File: config.mk
export PLATFORM = asap7
export DESIGN_NAME = ram_loader
export DESIGN_NICKNAME = d
export VERILOG_FILES = /design/src/rtl/ram_loader.sv
export SDC_FILE = /design/constraint.sdc
export NUM_CORES = 1
export LEC_CHECK = 0
export ABC_AREA = 1
export BUFFER_PORTS_ARGS = -buffer_cell BUFx2_ASAP7_75t_R
export CAP_MARGIN = 5
export CORE_ASPECT_RATIO = 1.25
export CORE_MARGIN = 1.2
export CORE_UTILIZATION = 50
export CORNER = TC
export CTS_CLUSTER_SIZE = 20
export DETAILED_ROUTE_END_ITERATION = 6
export GPL_TIMING_DRIVEN = 0
export PLACE_DENSITY = 0.82
export SLEW_MARGIN = 40
export SYNTH_ARGS = -nofsm -noshare
export SYNTH_HDL_FRONTEND = slang
export SYNTH_SLANG_ARGS = --single-unit
export TNS_END_PERCENT = 5
File: constraint.sdc
# times in ps, capacitances in fF
create_clock -name clk -period 498 [get_ports clk]
set_input_delay 99.6 -clock clk [delete_from_list [all_inputs] [get_ports clk]]
set_output_delay 99.6 -clock clk [all_outputs]
set_load 5 [all_outputs]
File: src/rtl/ram_loader.sv
// Program loader for a single-port RAM: CPU owns the memory in IDLE, the loader streams bytes into it otherwise.
// Optional running byte checksum is built only when LOADER_CHECKSUM_EN is defined.
module ram_loader #(
    parameter int WIDTH     = 8,
    parameter int DEPTH     = 16,
    parameter int DEPTH_LOG = $clog2(DEPTH)
) (
    input  logic                 clk,
    input  logic                 rst_n,
    input  logic                 prog_start,
    input  logic                 prog_abort,
    input  logic                 in_valid,
    input  logic [WIDTH-1:0]     in_data,
    output logic                 in_ready,
    input  logic [DEPTH_LOG-1:0] cpu_address,
    input  logic                 cpu_write,
    input  logic [WIDTH-1:0]     cpu_data,
    output logic [DEPTH_LOG-1:0] mem_address,
    output logic                 mem_write,
    output logic [WIDTH-1:0]     mem_data,
    output logic                 busy,
    output logic                 done,
    output logic [WIDTH-1:0]     checksum
);

    typedef enum logic [1:0] {
        S_IDLE  = 2'd0,
        S_LOAD  = 2'd1,
        S_WRITE = 2'd2,
        S_DONE  = 2'd3
    } state_e;

    localparam logic [DEPTH_LOG-1:0] LAST_ADDR = DEPTH_LOG'(DEPTH - 1);

    state_e               state_q, state_d;
    logic [DEPTH_LOG-1:0] ptr_q, ptr_d;
    logic [WIDTH-1:0]     byte_q, byte_d;
    logic                 in_ready_q, in_ready_d;
    logic                 busy_q, busy_d;
    logic                 done_q, done_d;

    // Next-state and datapath; abort overrides the state only, so a WRITE in flight still retires.
    always_comb begin
        state_d = state_q;
        ptr_d   = ptr_q;
        byte_d  = byte_q;
        case (state_q)
            S_IDLE: begin
                if (prog_start && !prog_abort) begin
                    state_d = S_LOAD;
                    ptr_d   = {DEPTH_LOG{1'b0}};
                end else begin
                    state_d = S_IDLE;
                end
            end
            S_LOAD: begin
                if (in_valid && !prog_abort) begin
                    byte_d  = in_data;
                    state_d = S_WRITE;
                end else begin
                    state_d = S_LOAD;
                end
            end
            S_WRITE: begin
                if (ptr_q == LAST_ADDR) begin
                    state_d = S_DONE;
                    ptr_d   = {DEPTH_LOG{1'b0}};
                end else begin
                    state_d = S_LOAD;
                    ptr_d   = ptr_q + DEPTH_LOG'(1);
                end
            end
            S_DONE:  state_d = S_IDLE;
            default: state_d = S_IDLE;
        endcase
        if (prog_abort) begin
            state_d = S_IDLE;
        end else begin
            state_d = state_d;
        end
        in_ready_d = (state_d == S_LOAD);
        busy_d     = (state_d != S_IDLE);
        done_d     = (state_d == S_DONE);
    end

    // State, pointer, byte register and registered handshake/status outputs.
    always_ff @(posedge clk or negedge rst_n) begin
        if (!rst_n) begin
            state_q    <= S_IDLE;
            ptr_q      <= {DEPTH_LOG{1'b0}};
            byte_q     <= {WIDTH{1'b0}};
            in_ready_q <= 1'b0;
            busy_q     <= 1'b0;
            done_q     <= 1'b0;
        end else begin
            state_q    <= state_d;
            ptr_q      <= ptr_d;
            byte_q     <= byte_d;
            in_ready_q <= in_ready_d;
            busy_q     <= busy_d;
            done_q     <= done_d;
        end
    end

    // Memory port mux: CPU passes straight through only while idle (and therefore during reset).
    always_comb begin
        if (state_q == S_IDLE) begin
            mem_address = cpu_address;
            mem_write   = cpu_write;
            mem_data    = cpu_data;
        end else begin
            mem_address = ptr_q;
            mem_write   = (state_q == S_WRITE);
            mem_data    = byte_q;
        end
    end

    assign in_ready = in_ready_q;
    assign busy     = busy_q;
    assign done     = done_q;

`ifdef LOADER_CHECKSUM_EN
    logic [WIDTH-1:0] sum_q, sum_d;

    // Accumulate every retired write; cleared only when a new load starts.
    always_comb begin
        if (state_q == S_IDLE && prog_start && !prog_abort) begin
            sum_d = {WIDTH{1'b0}};
        end else if (state_q == S_WRITE) begin
            sum_d = sum_q + byte_q;
        end else begin
            sum_d = sum_q;
        end
    end

    // Checksum register.
    always_ff @(posedge clk or negedge rst_n) begin
        if (!rst_n) begin
            sum_q <= {WIDTH{1'b0}};
        end else begin
            sum_q <= sum_d;
        end
    end

    assign checksum = sum_q;
`else
    assign checksum = {WIDTH{1'b0}};
`endif

endmodule

; ---- Word level (Yosys, flattened, before mapping)
; Index checks and enable logic that the tools add are counted.
[totals]
register_bits = 17
input_bits = 26
out_inout_bits = 24
word_cells = 33
[classes]
n_addsub = 1
n_mux = 11
n_eq_ne = 7
n_reduce_logical = 8
[op_table]
columns = operator, n
row1 = $mux 4, 3
row2 = $mux 8, 1
row3 = $pmux 2 s4, 1
row4 = $pmux 4 s2, 1
row5 = $eq 2x2->1 const B, 3
row6 = $mux 2, 3
row7 = $add 4x1->4 const B, 1
row8 = $eq 2x1->1 const B, 2
row9 = $eq 4x4->1 const B, 1
row10 = $reduce_and 2->1, 2
row11 = $reduce_bool 2->1, 2
row12 = $logic_and 1x1->1, 2
row13 = $logic_not 2->1, 1
row14 = $mux 1, 2
row15 = $ne 2x2->1 const B, 1
row16 = $logic_not 1->1, 1

; ---- Longest topological paths before layout
[logic_depth]
depth_word = 6
ltp_mapped = 7
mapped_depth_nobuf = 6

; ---- Worst setup path after synthesis
; OpenSTA, ideal clock, no wires.
[synth_path]
path_type = reg-to-output
startpoint = register state_q[0]
endpoint = output port mem_address[0]
path_slack_ps = 201.1
t_required_ps = 398.4
t_arrival_ps = 197.3
n_path_buf = 1
stages_incl_launch_ff = 5
path_cell_list = DFFASRHQNx1 -> AND2x4 -> BUFx3 -> NOR2x1 -> AO21x1
[synth_via]
elab_chain_len = 2
[synth_rtl]
columns = element, line_no
row1 = "start, declared", 35  ; state_e state_q, state_d;
row2 = "start signal, assigned", 96  ; state_q <= state_d;
row3 = $logic_not 2->1, 107  ; if (state_q == S_IDLE) begin
row4 = $mux 4, 107
row5 = "end, declared", 18  ; output logic [DEPTH_LOG-1:0] mem_address,
; No other way between the ends.

; ---- Worst setup path in the final report
[layout_path]
startpoint = register state_q[1]
endpoint = output port mem_data[6]
[layout_via]
elab_chain_len = 2
[layout_rtl]
columns = element, line_no
row1 = $logic_not 2->1, 107
row2 = $mux 8, 107
row3 = "end, declared", 20  ; output logic [WIDTH-1:0] mem_data,
; No other way between the ends.

==> results.sh <==
export IMPL_outcome="complete, no violations"
export IMPL_drt_pass1_iterations=2
export IMPL_wl_m2_microns=97
export IMPL_drtIter0Drc=24
export IMPL_routed_wl_microns=298
export IMPL_clk_pin_slew_worst_paths_ps=29
export IMPL_min_from="byte_q[5]"
export IMPL_finalSetupTns_ps=0
export IMPL_cts_buffers=3
export IMPL_finalMaxSlewViolations=0
export IMPL_cts_hold_buffers_added=0
export IMPL_setup_violations=0
export IMPL_grtUsageTotal_pct=5.90
export IMPL_row_count=22
export IMPL_die_h_microns=8.74
export IMPL_required_ps=398
export IMPL_drv_cap=0
export IMPL_port_buffers=40
export IMPL_hold_violations=0
export IMPL_clk_latency_ps=43
export IMPL_relSlewSlack_pct=76.4
export IMPL_worst_setup_path_start_kind="register"
export IMPL_root_buffer="BUFx2"
export IMPL_overflow=0
export IMPL_async_reset_ff_share_pct=100
export IMPL_areaGrowthSynthToFinish_pct=34.2
export IMPL_synthesis_instances=121
export IMPL_grt_max_degree=18
export IMPL_final_layout_size_suffix_gt1_share_pct=39.4
export IMPL_n_antenna_cell=0
export IMPL_grt_pass1_wl_microns=514
export IMPL_cts_htree_levels=1
export IMPL_post_route_min_period_ps=370
export IMPL_endpoint_kind="primary output"
export IMPL_postCtsSetupRepairBufs=0
export IMPL_synth_top_cell_by_area="DFFASRHQNx1"
export IMPL_dpl_hpwl_microns=265
export IMPL_crit_buf_inv=2
export IMPL_avgSynthCellArea_sq_um=0.133
export IMPL_start_util_pct=54.0
export IMPL_p_per_area_nw_per_um2=5580
export IMPL_post_cts_resized=0
export IMPL_cp_arrival_ps=270
export IMPL_finalPower_mw=0.120
export IMPL_cts_sinks=17
export IMPL_crit_path_top_delay_cell="DFFASRHQNx1"
export IMPL_rsz0062_at_grt="no"
export IMPL_worst_path_max_fanout=10
export IMPL_yosys_most_used_dff="DFFASRHQNx1"
export IMPL_clock_fmax_mhz=2700
export IMPL_ant_nets=0
export IMPL_setup_ws_ps=128
export IMPL_max_slew_worst_pin_slew_ps=75.5
export IMPL_ys_ff_latch=17
export IMPL_cts_tree="done"
export IMPL_worstSetupPathType="reg -> out"
export IMPL_synth_area_sq_um=16.1
export IMPL_hold_path_end="byte_q[5]"
export IMPL_wl_per_cell_microns=1.28
export IMPL_final_common_cell="BUFx2"
export IMPL_dr_wl_m3_microns=146
export IMPL_min_period_over_period_pct=74.3
export IMPL_pre_cts_ws_ps=180
export IMPL_synth_seq_area_share_pct=40.0
export IMPL_gp_congestion=0.465
export IMPL_crit_chain="AND2x4 -> BUFx3 -> NOR2x1 -> AO21x1 -> BUFx2"
export IMPL_reg2reg_slack_ps=268
export IMPL_r2r_end="byte_q[5]"
export IMPL_netlist_area_leader_share_pct=40.0
export IMPL_io_pins=50
export IMPL_vdd_ir_drop_max_mv=2.83
export IMPL_nNetsFinal=215
export IMPL_hold_depth=1
export IMPL_hp_class="reg -> reg"
export IMPL_p_leak_nw=15.7
export IMPL_final_util_pct=72.4
export IMPL_cp_top_family="flip-flops"
export IMPL_rr_worst_depth=6
export IMPL_viasPerCell=4.92
export IMPL_drc_errors=0
export IMPL_synth_distinct_cells=24
export IMPL_synthTopCellsByArea="DFFASRHQNx1, NOR2x1, OAI21x1, AO21x1, NAND2x1"
export IMPL_yosys_warnings=1
export IMPL_whs_ps=56.7
export IMPL_mostFrequentLayoutCells="BUFx2, NOR2x1, DFFASRHQNx1, TIEHIx1, AO21x1"
export IMPL_core_sq_um=29.8
export IMPL_grt_pass1_vias=1271
export IMPL_fin_worst_skew_ps=3.15
export IMPL_cts_buffer_depth=2
export IMPL_wl_m4_microns=21
export IMPL_die_area_sq_um=65.3
export IMPL_max_stage_delay_ps=88
export IMPL_via_count=1141
export IMPL_die_x_microns=7.47
export IMPL_r2r_start="state_q[0]"
[registers in the layout (all words and copies together) (netlist names)]
signal,cells
busy,1
byte_q,8
done,1
in_ready,1
ptr_q,4
state_q,2
[power by group]
group          leakage [nW]  switching [mW]  internal [mW]
logic                  12.6          0.0290         0.0215
clock network         0.273          0.0120        0.00820
registers              2.75         0.00701         0.0427
[worst register-to-register path: cells and delay by family (launching register included)]
| family | cells | stage delay [ps] |
|---|---|---|
| flip-flops | 1 | 90 |
| buffers and inverters | 2 | 55 |
| AND/OR/NAND/NOR | 3 | 59 |
| AO/OA/AOI/OAI | 1 | 8 |
[kinds of logic (layout without fill, tap and decap cells)]
group | after synthesis | after routing | synth area share [%]
DFF | 17 | 17 | 40.0
AOI/OAI and AO/OA | 31 | 31 | 19.7
and+or+nand+nor | 41 | 41 | 25.6
xor gates and xnor gates | 1 | 1 | 0.996
other | 2 | 25 | 0.543
buffers and inverters | 29 | 73 | 13.0
[cell type report]
| type | instances | area, sq um |
|---|---|---|
| tie | 25 | 1.09 |
| fill | 198 | 8.24 |
| clock buffer | 4 | 0.292 |
| multi-input combinational | 73 | 7.46 |
| timing repair buffer | 40 | 2.92 |
| sequential | 17 | 6.44 |
| tap | 44 | 1.28 |
| buffer | 14 | 1.31 |
| inverter | 15 | 0.787 |
[metal layers]
metal	global-route usage, %	part of all wire (%)	vias up
M2	10.8	33	569
M6	0	0	0
M3	12.4	49	64
M1	-	-	473
M5	3.95	11	0
M7	0	0	-
M4	1.61	7.0	35
[through the flow]
step / instance area, sq um / std cells
2_1_floorplan: 17.1 / 144
3_3_place_gp: 21.3 / 228
3_5_place_dp: 21.3 / 228
4_1_cts: 21.6 / 232
5_1_grt: 21.6 / 232
6_report: 21.6 / 232
[worst max-delay path by stage]
stage | start | slack (ps) | cells after the start | endpoint
floorplan | state_q[0] | 201 | 4 | mem_address[0]
global placement | state_q[0] | 183 | 5 | mem_data[3]
detailed placement | state_q[1] | 180 | 5 | mem_data[6]
CTS | state_q[1] | 127 | 5 | mem_data[6]
global route | state_q[1] | 118 | 5 | mem_address[2]
finish | state_q[1] | 128 | 5 | mem_data[6]
[synthesized netlist by cell type, drive strengths merged, types with 2 or more instances]
cell       instances
OAI21             13
INV               15
BUF               14
AOI21              2
NOR2              20
OA21               2
NAND2             17
AO21              14
DFFASRHQN         17
AND2               2
Note: power is estimated with default switching activity, not from simulation.
